`src/rtl/amber48_uart_rx.sv`:
```
// amber48 UART receiver: 2-flop synchronizer, mid-bit sampling 8N1 deframer,
// and a small first-word-fall-through receive FIFO with sticky error flags.
//
// state   | meaning
// --------+-------------------------------------------------------------
// IDLE    | line idle high, waiting for a falling edge
// START   | counting to mid start bit, rejects glitches shorter than half a bit
// DATA    | sampling 8 data bits LSB-first, one per bit period
// STOP    | sampling the stop bit; push on high, frame error on low
// BREAK   | line held low after a bad stop bit, wait for it to go high
module amber48_uart_rx #(
    parameter int CLOCK_FREQ_HZ = 27_000_000,
    parameter int BAUD_RATE     = 115_200,
    parameter int FIFO_DEPTH    = 4
) (
    input  logic       clk_i,
    input  logic       rst_ni,
    input  logic       rx_i,
    output logic [7:0] data_o,
    output logic       valid_o,
    input  logic       ready_i,
    output logic       frame_err_o,
    output logic       overrun_o,
    input  logic       clear_err_i,
    output logic       busy_o
);

    localparam int CLKS_PER_BIT = CLOCK_FREQ_HZ / BAUD_RATE;
    localparam int HALF_BIT     = CLKS_PER_BIT / 2;
    localparam int CW           = $clog2(CLKS_PER_BIT);
    localparam int AW           = $clog2(FIFO_DEPTH);

    localparam logic [CW-1:0] CNT_LAST = CW'(CLKS_PER_BIT - 1);
    localparam logic [CW-1:0] CNT_HALF = CW'(HALF_BIT - 1);

    if (CLKS_PER_BIT < 4) begin : g_bad_baud
        $error("amber48_uart_rx: CLKS_PER_BIT must be at least 4");
    end
    if ((FIFO_DEPTH < 2) || ((FIFO_DEPTH & (FIFO_DEPTH - 1)) != 0)) begin : g_bad_depth
        $error("amber48_uart_rx: FIFO_DEPTH must be a power of two >= 2");
    end

    typedef enum logic [2:0] {
        ST_IDLE,
        ST_START,
        ST_DATA,
        ST_STOP,
        ST_BREAK
    } state_e;

    logic          rx_meta_q;
    logic          rx_s_q;
    state_e        state_q, state_d;
    logic [CW-1:0] cnt_q, cnt_d;
    logic [2:0]    bit_idx_q, bit_idx_d;
    logic [7:0]    shift_q, shift_d;
    logic          push_req;
    logic          frame_set;

    logic [7:0]    mem_q [FIFO_DEPTH];
    logic [AW:0]   wr_ptr_q, rd_ptr_q;
    logic          frame_err_q, overrun_q;
    logic          full, empty, pop, push_ok, overrun_set;

    always_ff @(posedge clk_i) begin
        if (!rst_ni) begin
            rx_meta_q <= 1'b1;
            rx_s_q    <= 1'b1;
            state_q   <= ST_IDLE;
            cnt_q     <= '0;
            bit_idx_q <= '0;
            shift_q   <= '0;
        end else begin
            rx_meta_q <= rx_i;
            rx_s_q    <= rx_meta_q;
            state_q   <= state_d;
            cnt_q     <= cnt_d;
            bit_idx_q <= bit_idx_d;
            shift_q   <= shift_d;
        end
    end

    always_comb begin
        state_d   = state_q;
        cnt_d     = cnt_q;
        bit_idx_d = bit_idx_q;
        shift_d   = shift_q;
        push_req  = 1'b0;
        frame_set = 1'b0;
        unique case (state_q)
            ST_IDLE: begin
                if (!rx_s_q) begin
                    cnt_d   = '0;
                    state_d = ST_START;
                end
            end
            ST_START: begin
                if (cnt_q == CNT_HALF) begin
                    if (rx_s_q) begin
                        state_d = ST_IDLE;
                    end else begin
                        cnt_d     = '0;
                        bit_idx_d = '0;
                        state_d   = ST_DATA;
                    end
                end else begin
                    cnt_d = cnt_q + CW'(1);
                end
            end
            ST_DATA: begin
                if (cnt_q == CNT_LAST) begin
                    shift_d[bit_idx_q] = rx_s_q;
                    cnt_d              = '0;
                    if (bit_idx_q == 3'd7) begin
                        state_d = ST_STOP;
                    end else begin
                        bit_idx_d = bit_idx_q + 3'd1;
                    end
                end else begin
                    cnt_d = cnt_q + CW'(1);
                end
            end
            ST_STOP: begin
                if (cnt_q == CNT_LAST) begin
                    cnt_d = '0;
                    if (rx_s_q) begin
                        push_req = 1'b1;
                        state_d  = ST_IDLE;
                    end else begin
                        frame_set = 1'b1;
                        state_d   = ST_BREAK;
                    end
                end else begin
                    cnt_d = cnt_q + CW'(1);
                end
            end
            ST_BREAK: begin
                if (rx_s_q) begin
                    state_d = ST_IDLE;
                end
            end
            default: state_d = ST_IDLE;
        endcase
    end

    assign empty = (wr_ptr_q == rd_ptr_q);
    assign full  = (wr_ptr_q[AW] != rd_ptr_q[AW]) &&
                   (wr_ptr_q[AW-1:0] == rd_ptr_q[AW-1:0]);
    assign pop   = !empty && ready_i;
    // A pop in the same cycle frees the slot being written, so full is not a blocker.
    assign push_ok     = push_req && (!full || pop);
    assign overrun_set = push_req && full && !pop;

    always_ff @(posedge clk_i) begin
        if (push_ok) begin
            mem_q[wr_ptr_q[AW-1:0]] <= shift_q;
        end
    end

    always_ff @(posedge clk_i) begin
        if (!rst_ni) begin
            wr_ptr_q    <= '0;
            rd_ptr_q    <= '0;
            frame_err_q <= 1'b0;
            overrun_q   <= 1'b0;
        end else begin
            if (push_ok) begin
                wr_ptr_q <= wr_ptr_q + (AW + 1)'(1);
            end
            if (pop) begin
                rd_ptr_q <= rd_ptr_q + (AW + 1)'(1);
            end
            if (frame_set) begin
                frame_err_q <= 1'b1;
            end else if (clear_err_i) begin
                frame_err_q <= 1'b0;
            end
            if (overrun_set) begin
                overrun_q <= 1'b1;
            end else if (clear_err_i) begin
                overrun_q <= 1'b0;
            end
        end
    end

    assign data_o      = mem_q[rd_ptr_q[AW-1:0]];
    assign valid_o     = !empty;
    assign frame_err_o = frame_err_q;
    assign overrun_o   = overrun_q;
    assign busy_o      = (state_q != ST_IDLE);

endmodule

```
`config.mk`:
```
export PLATFORM = asap7
export DESIGN_NAME = amber48_uart_rx
export DESIGN_NICKNAME = d
export VERILOG_FILES = /design/src/rtl/amber48_uart_rx.sv
export SDC_FILE = /design/constraint.sdc
export NUM_CORES = 1
export LEC_CHECK = 0
export ABC_AREA = 1
export BUFFER_PORTS_ARGS = -buffer_cell BUFx2_ASAP7_75t_R
export CAP_MARGIN = 25
export CORE_ASPECT_RATIO = 1.2
export CORE_UTILIZATION = 61
export CORNER = BC
export CTS_BUF_LIST = BUFx8_ASAP7_75t_R
export CTS_CLUSTER_DIAMETER = 25
export DETAILED_ROUTE_END_ITERATION = 8
export PLACE_DENSITY_LB_ADDON = 0.25
export SYNTH_ARGS = -nofsm -noshare
export SYNTH_HDL_FRONTEND = slang
export SYNTH_SLANG_ARGS = --single-unit
```
`constraint.sdc`:
```
# times in ps, capacitances in fF
create_clock -name clk_i -period 300 [get_ports clk_i]
set_input_delay 60 -clock clk_i [delete_from_list [all_inputs] [get_ports clk_i]]
set_output_delay 60 -clock clk_i [all_outputs]
set_load 3 [all_outputs]
```
`asap7_excerpts/config.mk`:
```
# Some lines of asap7/config.mk
# The design's config.mk overrides what is set with ?=.
export DONT_USE_CELLS          = *x1p*_ASAP7* *xp*_ASAP7*
export DONT_USE_CELLS          += SDF* ICG*
export IO_PLACER_H             ?= M4
export IO_PLACER_V             ?= M5
export PLACE_DENSITY ?= 0.60
export MIN_ROUTING_LAYER       ?= M2
export MIN_CLK_ROUTING_LAYER   ?= M4
export MAX_ROUTING_LAYER       ?= M7
```
`asap7_excerpts/tech.lef`:
```
# Some lines of asap7/lef/asap7_tech_1x_201209.lef
LAYER M1
  TYPE ROUTING ;
  DIRECTION VERTICAL ;
  PITCH 0.036 ;
  WIDTH 0.018 ;
END M1
LAYER M2
  TYPE ROUTING ;
  DIRECTION HORIZONTAL ;
  WIDTH 0.018 ;
  PITCH 0.045 0.036 ;
END M2
LAYER M3
  TYPE ROUTING ;
  DIRECTION VERTICAL ;
  PITCH 0.036 ;
  WIDTH 0.018 ;
END M3
LAYER M4
  TYPE ROUTING ;
  DIRECTION HORIZONTAL ;
  PITCH 0.048 ;
  WIDTH 0.024 ;
END M4
LAYER M5
  TYPE ROUTING ;
  DIRECTION VERTICAL ;
  PITCH 0.048 ;
  WIDTH 0.024 ;
END M5
LAYER M6
  TYPE ROUTING ;
  DIRECTION HORIZONTAL ;
  PITCH 0.064 ;
  WIDTH 0.032 ;
END M6
LAYER M7
  TYPE ROUTING ;
  DIRECTION VERTICAL ;
  PITCH 0.064 ;
  WIDTH 0.032 ;
  TYPE ROUTING ;
  DIRECTION VERTICAL ;
END M7
# Some lines of asap7/lef/asap7sc7p5t_28_R_1x_220121a.lef
SITE asap7sc7p5t
  CLASS CORE ;
  SIZE 0.054 BY 0.270 ;
END asap7sc7p5t
```
`asap7_excerpts/setRC.tcl`:
```
# Some lines of asap7/setRC.tcl
# Resistance in kohm and capacitance in fF, per um of wire. Final timing uses extracted values instead.
set_layer_rc -layer M2 -resistance 4.62311E-02 -capacitance 1.84542E-01
set_layer_rc -layer M3 -resistance 3.63251E-02 -capacitance 1.53955E-01
set_layer_rc -layer M4 -resistance 2.03083E-02 -capacitance 1.89434E-01
set_layer_rc -layer M5 -resistance 1.93005E-02 -capacitance 1.71593E-01
set_layer_rc -layer M6 -resistance 1.18619E-02 -capacitance 1.76146E-01
set_layer_rc -layer M7 -resistance 1.25311E-02 -capacitance 1.47030E-01
set_wire_rc -signal -resistance 3.23151E-02 -capacitance 1.73323E-01
set_wire_rc -clock -resistance 5.13971E-02 -capacitance 1.44549E-01
```
`asap7_excerpts/cells.lib`:
```
/* Parts of the Liberty data used for synthesis and timing (excerpt, values as in the source). It
   holds, for a selection of cell families, the type with the most total area after synthesis of run
   1. Some cells of the worst setup path after layout of run 1 are included. Some of that path's
   arcs have their delay table, with only the index points near the path's slews and loads. Of an
   arc's conditions, only those that set its delay on the path are kept. The other tables are
   samples, cut to their first index points. All files have the units and conditions of the first.
   Other cells, attributes and tables are omitted. */
/* asap7/lib/NLDM/asap7sc7p5t_AO_RVT_FF_nldm_211120.lib.gz */
library (asap7sc7p5t_AO_RVT_FF_nldm_211120) {
  delay_model : table_lookup;
  capacitive_load_unit (1,ff);
  leakage_power_unit : "1pW";
  time_unit : "1ps";
  voltage_unit : "1V";
  nom_temperature : 0;
  nom_voltage : 0.77;
  operating_conditions (PVT_0P77V_0C) {
    process : 1;
    temperature : 0;
    voltage : 0.77;
  }
  lu_table_template (delay_template_7x7_x1) {
    variable_1 : input_net_transition;
    variable_2 : total_output_net_capacitance;
  }
  cell (AO21x1_ASAP7_75t_R) {
    area : 0.08748;
    leakage_power () {
      value : 82.0151;
    }
    pin (Y) {
      direction : output;
      function : "(A1 * A2) + (B)";
      timing () {
        related_pin : "B";
        timing_sense : positive_unate;
        timing_type : combinational;
        when : "(!A1 * A2)";
        cell_fall (delay_template_7x7_x1) {
          index_1 ("5, 10, 20, 40, 80");
          index_2 ("0.72, 1.44");
          values ( \
            "14.9859, 17.1689", \
            "16.1007, 18.2854", \
            "18.1893, 20.3957", \
            "21.4145, 23.7052", \
            "26.231, 28.6314" \
          );
        }
      }
    }
    pin (A1) {
      direction : input;
      capacitance : 0.620008;
      rise_capacitance : 0.620008;
      fall_capacitance : 0.611597;
    }
    pin (A2) {
      direction : input;
      capacitance : 0.634173;
      rise_capacitance : 0.634173;
      fall_capacitance : 0.634001;
    }
    pin (B) {
      direction : input;
      capacitance : 0.634463;
      rise_capacitance : 0.626818;
      fall_capacitance : 0.634463;
    }
  }
}
/* asap7/lib/NLDM/asap7sc7p5t_INVBUF_RVT_FF_nldm_220122.lib.gz */
library (asap7sc7p5t_INVBUF_RVT_FF_nldm_211120) {
  lu_table_template (delay_template_7x7_x1) {
    variable_1 : input_net_transition;
    variable_2 : total_output_net_capacitance;
  }
  cell (BUFx2_ASAP7_75t_R) {
    area : 0.0729;
    pin (Y) {
      direction : output;
      function : "A";
      timing () {
        related_pin : "A";
        timing_sense : positive_unate;
        timing_type : combinational;
        cell_rise (delay_template_7x7_x1) {
          index_1 ("5, 10, 20");
          index_2 ("1.44, 2.88, 5.76, 11.52");
          values ( \
            "12.833, 15.1458, 19.2469, 27.0069", \
            "14.375, 16.6819, 20.7855, 28.5441", \
            "17.1077, 19.4002, 23.4934, 31.2509" \
          );
        }
      }
    }
    pin (A) {
      direction : input;
      capacitance : 0.577042;
      rise_capacitance : 0.577042;
      fall_capacitance : 0.576706;
    }
  }
  cell (INVx1_ASAP7_75t_R) {
    area : 0.04374;
    pin (Y) {
      direction : output;
      function : "!A";
      timing () {
        related_pin : "A";
        timing_sense : negative_unate;
        timing_type : combinational;
        cell_fall (delay_template_7x7_x1) {
          index_1 ("40, 80, 160");
          index_2 ("5.76, 11.52, 23.04");
          values ( \
            "27.2499, 40.9069, 67.4718", \
            "35.6269, 53.035, 80.1167", \
            "45.8437, 69.4384, 104.651" \
          );
        }
      }
    }
    pin (A) {
      direction : input;
      capacitance : 0.683716;
      rise_capacitance : 0.683678;
      fall_capacitance : 0.683716;
    }
  }
}
/* asap7/lib/NLDM/asap7sc7p5t_OA_RVT_FF_nldm_211120.lib.gz */
library (asap7sc7p5t_OA_RVT_FF_nldm_211120) {
  cell (OAI21x1_ASAP7_75t_R) {
    area : 0.11664;
    leakage_power () {
      value : 91.5746;
    }
    pin (Y) {
      direction : output;
      function : "(!A1 * !A2) + (!B)";
    }
    pin (A1) {
      direction : input;
      capacitance : 1.23921;
      rise_capacitance : 1.23921;
      fall_capacitance : 1.22492;
    }
    pin (A2) {
      direction : input;
      capacitance : 1.07892;
      rise_capacitance : 1.07761;
      fall_capacitance : 1.07892;
    }
    pin (B) {
      direction : input;
      capacitance : 1.37889;
      rise_capacitance : 1.37827;
      fall_capacitance : 1.37889;
    }
  }
}
/* asap7/lib/NLDM/asap7sc7p5t_SIMPLE_RVT_FF_nldm_211120.lib.gz */
library (asap7sc7p5t_SIMPLE_RVT_FF_nldm_250407) {
  lu_table_template (delay_template_7x7) {
    variable_1 : input_net_transition;
    variable_2 : total_output_net_capacitance;
  }
  power_lut_template (power_template_7x7) {
    variable_1 : input_transition_time;
    variable_2 : total_output_net_capacitance;
  }
  cell (NAND2x1_ASAP7_75t_R) {
    area : 0.08748;
    pin (Y) {
      direction : output;
      function : "(!A) + (!B)";
      timing () {
        related_pin : "A";
        timing_sense : negative_unate;
        timing_type : combinational;
        cell_rise (delay_template_7x7) {
          index_1 ("10, 20");
          index_2 ("0.72, 1.44");
          values ( \
            "9.39398, 11.4082", \
            "12.2943, 14.6909" \
          );
        }
      }
    }
    pin (A) {
      direction : input;
      capacitance : 1.07898;
      rise_capacitance : 1.07898;
      fall_capacitance : 1.04531;
    }
    pin (B) {
      direction : input;
      capacitance : 1.08055;
      rise_capacitance : 1.07894;
      fall_capacitance : 1.08055;
    }
  }
  cell (NAND3x1_ASAP7_75t_R) {
    area : 0.16038;
    cell_leakage_power : 109.163;
    leakage_power () {
      value : 109.163;
    }
    pin (Y) {
      direction : output;
      function : "(!A) + (!B) + (!C)";
      internal_power () {
        related_pin : "C";
        rise_power (power_template_7x7) {
          index_1 ("5, 10, 20");
          index_2 ("0.72, 1.44, 2.88");
          values ( \
            "1.21546, 1.2178, 1.21915", \
            "1.19615, 1.19833, 1.20364", \
            "1.18209, 1.18419, 1.1882" \
          );
        }
      }
    }
    pin (A) {
      direction : input;
      capacitance : 1.42068;
      rise_capacitance : 1.41627;
      fall_capacitance : 1.42068;
    }
    pin (B) {
      direction : input;
      capacitance : 1.38196;
      rise_capacitance : 1.38196;
      fall_capacitance : 1.33708;
    }
    pin (C) {
      direction : input;
      capacitance : 1.33341;
      rise_capacitance : 1.33341;
      fall_capacitance : 1.28371;
    }
  }
  cell (NOR2x1_ASAP7_75t_R) {
    area : 0.08748;
    cell_leakage_power : 45.8729;
    leakage_power () {
      value : 45.8729;
    }
    pin (Y) {
      direction : output;
      function : "(!A * !B)";
    }
    pin (A) {
      direction : input;
      capacitance : 1.08944;
      rise_capacitance : 1.05275;
      fall_capacitance : 1.08944;
    }
    pin (B) {
      direction : input;
      capacitance : 1.10419;
      rise_capacitance : 1.10419;
      fall_capacitance : 1.10223;
    }
  }
}
/* asap7/lib/NLDM/asap7sc7p5t_SEQ_RVT_FF_nldm_220123.lib */
library (asap7sc7p5t_SEQ_RVT_FF_nldm_220123) {
  lu_table_template (delay_template_7x7) {
    variable_1 : input_net_transition;
    variable_2 : total_output_net_capacitance;
  }
  power_lut_template (passive_power_template_7x1) {
    variable_1 : input_transition_time;
  }
  cell (DFFHQNx1_ASAP7_75t_R) {
    area : 0.2916;
    leakage_power () {
      value : 150.698;
    }
    pin (QN) {
      direction : output;
      function : "IQN";
      timing () {
        related_pin : "CLK";
        timing_sense : non_unate;
        timing_type : rising_edge;
        cell_rise (delay_template_7x7) {
          index_1 ("5, 10, 20");
          index_2 ("5.76, 11.52");
          values ( \
            "51.6495, 67.6078", \
            "53.2093, 69.1807", \
            "55.7888, 71.7458" \
          );
        }
      }
    }
    pin (CLK) {
      direction : input;
      capacitance : 0.52201;
      rise_capacitance : 0.517449;
      fall_capacitance : 0.52201;
      internal_power () {
        when : "(!D * !QN)";
        fall_power (passive_power_template_7x1) {
          index_1 ("5, 10, 20");
          values ( \
            "0.729938, 0.724046, 0.718802" \
          );
        }
      }
    }
    pin (D) {
      direction : input;
      capacitance : 0.62135;
      rise_capacitance : 0.62135;
      fall_capacitance : 0.619256;
    }
    ff (IQN,IQNN) {
      clocked_on : "CLK";
      next_state : "!D";
    }
  }
}
```
== Cells and area after synthesis of run 1, for the excerpt's cell types ==
{| class="wikitable"
|+ Instances and area
! cell !! count !! total area (sq um)
|-
| DFFHQNx1 || 66 || 19.246
|-
| NAND3x1 || 46 || 7.377
|-
| AO21x1 || 72 || 6.299
|-
| NAND2x1 || 53 || 4.636
|-
| OAI21x1 || 28 || 3.266
|-
| NOR2x1 || 30 || 2.624
|-
| INVx1 || 36 || 1.575
|-
| BUFx2 || 7 || 0.510
|-
| other types (18) || 130 || 16.709
|-
| total || 468 || 62.242
|}

== Cell delays on the worst setup path of the routed design of run 1 ==
Extracted parasitics: loads include the wires, and delays are computed at the effective capacitance, not at the whole load.

* Kind: reg-to-output
* Launch clock arrival: 39.7 ps

{| class="wikitable"
|+ Arcs
! cell !! arc !! edges !! input wire delay (ps) !! input slew (ps) !! fanout !! output load (fF) !! arc delay (ps)
|-
| DFFHQNx1 || CLK -> QN || rise -> rise || 0.0 || 11.9 || 9 || 8.69 || 61.1
|-
| INVx1 || A -> Y || rise -> fall || 1.0 || 61.5 || 8 || 7.11 || 35.0
|-
| AO21x1 || B -> Y || fall -> fall || 1.3 || 48.9 || 1 || 0.71 || 22.4
|-
| AO21x1 || B -> Y || fall -> fall || 0.1 || 7.9 || 1 || 1.24 || 17.2
|-
| NAND2x1 || A -> Y || fall -> rise || 0.1 || 11.1 || 1 || 1.04 || 10.6
|-
| BUFx2 || A -> Y || rise -> rise || 0.2 || 12.0 || 1 || 3.16 || 17.5
|}

* Arrival: 206.4 ps
* Required time: 240.0 ps
* Path slack: 33.6 ps

==> impl_metrics.csv, run 1 <==
group,metric,value,unit
yosys,syn-cell-area,62.2,um^2
setup_path,end_kind,"output pin",
detailed_routing,m3_length,531,um
timing,fin_worst_skew,2.82,ps
power_and_ir_drop,p_leak,44.7,nW
timing,setup_tns,0,ps
job,maxCapViolations,0,
cells_and_area,area_growth,5.01,%
grt,grt_pass1_wl,1620,um
detailed_routing,firstDrtPassIters,4,
floorplan,core,99.1,um^2
clock_network,hold_buffers,0,
detailed_routing,num_vias,3730,
yosys,synth_area_leaders,"DFFHQNx1 31%, NAND3x1 12%, AO21x1 10%",
timing,hold_viol_final,0,
setup_path,timing.critical_path.from_type,"register",
detailed_routing,drt-total-wl,950,um
clock_network,clock_sinks,66,
timing,rsz0062_at_grt,"no",
floorplan,start_util,62.8,%
timing,slew_violations,0,
yosys,ys_seq_area_share,30.9,%
floorplan,pin_count,17,
yosys,ys_seq_elements,66,
power_and_ir_drop,p_per_area,10700,nW/um^2
clock_network,cts_buffers,9,
yosys,syn-num-nets,473,
cells_and_area,post-route-util,65.9,%
cells_and_area,nets,481,
clock_network,cts_resized,0,
clock_network,root_buffer,"BUFx8",
clock_network,cts_tree,"done",
grt,grt_pass1_vias,3672,
detailed_routing,routed_via_density,6.65,
setup_path,cp.required,240,ps
detailed_routing,drt_iter0_markers,52,
yosys,netlist.area_leader.share,30.9,%
clock_network,cts_buffer_depth,2,
setup_path,reg2reg_from,"state_q[2]",
placed_design,io_buffer_count,16,
yosys,syn_avg_cell_area,0.133,um^2
floorplan,die_x,11.2,um
setup_path,crit_fanout,9,
detailed_routing,route.detailed.drc,0,
placed_design,gp_congestion,0.545,
detailed_routing,wl_m4,54,um
timing,clock.fmax,3750,MHz
timing,min_period,266,ps
clock_network,clk_latency,41,ps
detailed_routing,antenna_left,0,
detailed_routing,wl_per_cell,1.69,um
floorplan,die_area,147,um^2
floorplan,die_y,13.1,um
outcome,outcome,"finished, final reports clean",
min_path,hp-class,"reg2reg",
cells_and_area,final_common_cell,"AO21x1",
floorplan,rows,40,
timing,relSlewSlack,59.0,%
clock_network,cts_setup_buffers,0,
min_path,hp-start,"rx_meta_q",
setup_path,critPathKind,"reg2out",
cells_and_area,drive_gt1_share,22.9,%
timing,tightest_slew,131,ps
grt,grt_use_total,8.60,%
power_and_ir_drop,vdd_ir_drop_max,4680,uV
grt,grt_overflow,0,
yosys,yosysWarningCount,1,
cells_and_area,final_cell_mix,"72 x AO21x1, 66 x DFFHQNx1, 53 x NAND2x1, 46 x NAND3x1, 38 x INVx1",
setup_path,crit_arrival,206,ps
yosys,yosys.area.top_type,"DFFHQNx1",
power_and_ir_drop,total_power,0.697,mW
grt,grt_start_max_net_pins,33,
detailed_routing,drt-m2-wl,344,um
timing,setup_viol,0,
placed_design,dp_hpwl,723,um
timing,fin_crit_sh,88.8,%
cells_and_area,n_fill_cell,524,
clock_network,clkTransAtPathRegs,12,ps
yosys,synth.distinct_cells,26,
timing,hold_slack,31.1,ps
yosys,syn_inst,468,
clock_network,htreeDepth,3,
cells_and_area,n_antenna_cell,0,
==> critical path, stage by stage, from the launching register on <==
cell	delay, ps
DFFHQNx1	61
INVx1	35
AO21x1	22
AO21x1	17
NAND2x1	11
BUFx2	18
==> cells by family after synthesis <==
family / after synthesis / share of synthesized area [%]
DFF: 66 / 30.9
AOI/OAI and AO/OA: 134 / 21.7
buffers and inverters: 67 / 8.08
xor gates and xnor gates: 14 / 3.61
and+or+nand+nor: 187 / 35.7
==> flip-flops by register name, summed over array words and instances, names as in the netlist, named ones only <==
| register | cells |
|---|---|
| rx_meta_q | 1 |
| wr_ptr_q | 3 |
| frame_err_o | 1 |
| rx_s_q | 1 |
| mem_q | 32 |
| state_q | 3 |
| shift_q | 8 |
| rd_ptr_q | 3 |
| cnt_q | 8 |
| overrun_o | 1 |
| bit_idx_q | 3 |
==> metal layers <==
| metal | track usage (%) | vias to the layer above | share of wire [%] |
|---|---|---|---|
| M4 | 1.67 | 16 | 5.7 |
| M6 | 0 | 0 | 0 |
| M3 | 19.7 | 124 | 56 |
| M5 | 2.87 | 0 | 2.1 |
| M2 | 17.1 | 2043 | 36 |
| M7 | 0 | - | 0 |
| M1 | - | 1547 | - |
==> cell usage after synthesis, drive strengths merged <==
library cell   n
OAI21         28
AND3           4
XNOR2          3
OR2            1
INV           44
DFFHQN        66
NOR2          37
AOI22          1
BUF           23
NAND3         46
OR4            2
AND2           9
NAND2         86
AOI21         29
NOR3           2
XOR2          11
OA21           4
AO21          72
==> final cells by class <==
class | count | area [um^2] | share of cell area [%]
Multi-Input combinational cell | 335 | 38.0 | 58.1
Sequential cell | 66 | 19.2 | 29.4
Tap cell | 80 | 2.33 | 3.57
Inverter | 44 | 2.10 | 3.21
Timing Repair Buffer | 20 | 1.69 | 2.59
Clock buffer | 9 | 1.57 | 2.41
Clock inverter | 7 | 0.452 | 0.692
==> path summary, 6_finish.rpt <==
path                                    end  slack (ps)  cells past startpoint
worst min register to register       rx_s_q          31                      1
worst min-delay path                 rx_s_q          31                      1
worst max register to register  mem_q[3][5]          50                      9
worst max-delay path              data_o[1]          34                      5
==> report_power, final <==
group	internal [mW]	leakage [nW]	switching, mW	total (mW)
registers	0.337	9.50	0.00486	0.342
logic	0.0222	33.5	0.0571	0.0793
clock network	0.144	1.65	0.132	0.276
total	0.504	44.7	0.194	0.697
==> per-stage QoR <==
step	cells	worst slack [ps]	area, um^2
finish	561	33.6	65.4
floorplan	468	93.2	62.2
global route	561	25.1	65.4
detailed placement	545	54.7	63.3
CTS	561	32.2	65.4
global placement	545	58.2	63.3
Power figures use the tool's default switching activity.
==> run 2, diff against run 1 <==
CORE_ASPECT_RATIO = default   (was 1.2)
SLEW_MARGIN = 20   (was default)
==> impl_metrics.csv, run 2 (synthesized netlist as in run 1, its figures left out) <==
group,metric,value,unit
outcome,outcome,"finished, final reports clean",
timing,clock.fmax,3770,MHz
placed_design,place_area,63.1,um^2
floorplan,start_util,62.0,%
floorplan,die_y,12.1,um
setup_path,path_common_cell,"AO21x1",
cells_and_area,nets,482,
detailed_routing,num_vias,3803,
timing,relSlewSlack,59.6,%
min_path,hp-class,"reg2reg",
setup_path,cpPeakStageDelay,59,ps
setup_path,r2r_setup_slack,47,ps
cells_and_area,final_cell_mix,"72 x AO21x1, 66 x DFFHQNx1, 53 x NAND2x1, 46 x NAND3x1, 37 x INVx1",
clock_network,hold_buffers,0,
timing,fin_crit_sh,88.5,%
grt,m4_usage,1.76,%
setup_path,path_buf_inv,2,
grt,grtUsagem2,19.4,%
setup_path,crit_chain,"INVx1 -> AO21x1 -> AO21x1 -> NAND2x1 -> BUFx2",
clock_network,cts_buffer_depth,2,
grt,m3_usage,17.6,%
setup_path,r2r_cells,9,
floorplan,rows,37,
placed_design,dp_hpwl,717,um
grt,grt_pass1_vias,3646,
detailed_routing,route.detailed.drc,0,
timing,hold_slack,31.8,ps
power_and_ir_drop,vdd_ir_drop_max,4030,uV
clock_network,cts_buffers,9,
detailed_routing,drt-total-wl,962,um
floorplan,pin_count,17,
grt,grt_use_total,8.56,%
floorplan,die_x,12.1,um
detailed_routing,m3_length,500,um
cells_and_area,n_antenna_cell,0,
setup_path,cp_num_cells,5,
detailed_routing,firstDrtPassIters,3,
cells_and_area,area_growth,5.08,%
cells_and_area,fin_area,65.4,um^2
detailed_routing,wl_m4,53,um
setup_path,crit_family,"flip-flops",
job,maxCapViolations,0,
cells_and_area,drive_gt1_share,23.1,%
timing,fin_worst_skew,3.09,ps
power_and_ir_drop,total_power,0.728,mW
placed_design,gp_congestion,0.553,
detailed_routing,drt_iter0_markers,102,
clock_network,root_buffer,"BUFx8",
setup_path,cp.required,240,ps
timing,min_period,265,ps
clock_network,htreeDepth,3,
power_and_ir_drop,p_leak,44.8,nW
clock_network,cts_setup_buffers,0,
clock_network,clock_sinks,66,
setup_path,end_kind,"output pin",
detailed_routing,routed_via_density,6.85,
setup_path,critPathSlowestCell,"DFFHQNx1",
setup_path,critPathKind,"reg2out",
floorplan,core,100,um^2
timing,slew_violations,0,
setup_path,crit_end,"data_o[0]",
setup_path,reg2reg_from,"state_q[2]",
timing,setup_viol,0,
setup_path,crit_arrival,205,ps
cells_and_area,final_common_cell,"AO21x1",
clock_network,clkTransAtPathRegs,11,ps
cells_and_area,largest_reg_flops,32,
detailed_routing,antenna_left,0,
timing,setup_tns,0,ps
floorplan,die_area,146,um^2
grt,top_usage_layer,"M2",
cells_and_area,n_fill_cell,551,
clock_network,cts_resized,0,
clock_network,clk_latency,41,ps
grt,grt_overflow,0,
setup_path,crit_fanout,9,
setup_path,reg2reg_to,"mem_q[1][6]",
grt,grt_pass1_wl,1660,um
detailed_routing,wl_per_cell,1.73,um
timing,tightest_slew,129,ps
power_and_ir_drop,p_per_area,11100,nW/um^2
clock_network,cts_tree,"done",
placed_design,io_buffer_count,16,
setup_path,timing.critical_path.from_type,"register",
detailed_routing,drt-m2-wl,386,um
timing,hold_viol_final,0,
timing,rsz0062_at_grt,"no",
grt,grt_start_max_net_pins,46,
==> run 2: how the worst min path moves through the flow <==
stage,from,end,slack (ps),depth (start not counted)
after floorplan,rx_meta_q,rx_s_q,30,1
after global placement,rx_meta_q,rx_s_q,31,1
after detailed placement,rx_meta_q,rx_s_q,31,1
after CTS,rx_meta_q,rx_s_q,32,1
after global routing,rx_meta_q,rx_s_q,32,1
final,rx_meta_q,rx_s_q,32,1
==> run 2: final cells by class <==
| cell class | count | area, um^2 | share of cell area (%) |
|---|---|---|---|
| clock inverters | 3 | 0.175 | 0.267 |
| flip-flops and latches | 66 | 19.2 | 29.4 |
| multi-input cells | 335 | 38.0 | 58.0 |
| repair buffers | 21 | 1.66 | 2.54 |
| well taps | 74 | 2.16 | 3.30 |
| inverters | 44 | 2.10 | 3.21 |
| clock buffers | 12 | 2.10 | 3.21 |
==> run 2: layer usage <==
metal,vias up,part of all wire (%)
M1,1548,-
M2,2108,40
M3,118,52
M4,29,5.5
M5,0,2.3
M6,0,0
M7,-,0
==> run 2: report_power, final <==
part,leakage [nW],total (mW),internal (mW),switching (mW)
sequential,9.50,0.342,0.337,0.00495
combinational,33.4,0.0798,0.0222,0.0576
clock,1.92,0.306,0.183,0.123
total,44.8,0.728,0.542,0.186
==> run 2: through the flow <==
step                      utilization (%)  std cells  setup WS (ps)
after floorplan                         -        468           93.2
after global placement               62.9        540           56.4
after detailed placement             62.9        540           51.0
after CTS                            65.2        555           36.2
after global routing                 65.2        555           28.5
final                                65.2        555           34.5
==> run 2: worst register-to-register path, stage delays in order (launching register included) <==
cell      delay, ps
DFFHQNx1         55
INVx6            20
NOR2x2           16
NAND2x2          19
NOR2x2           13
NAND2x2          17
NOR2x2           18
BUFx6f           34
AO21x1           41
NAND2x2           9
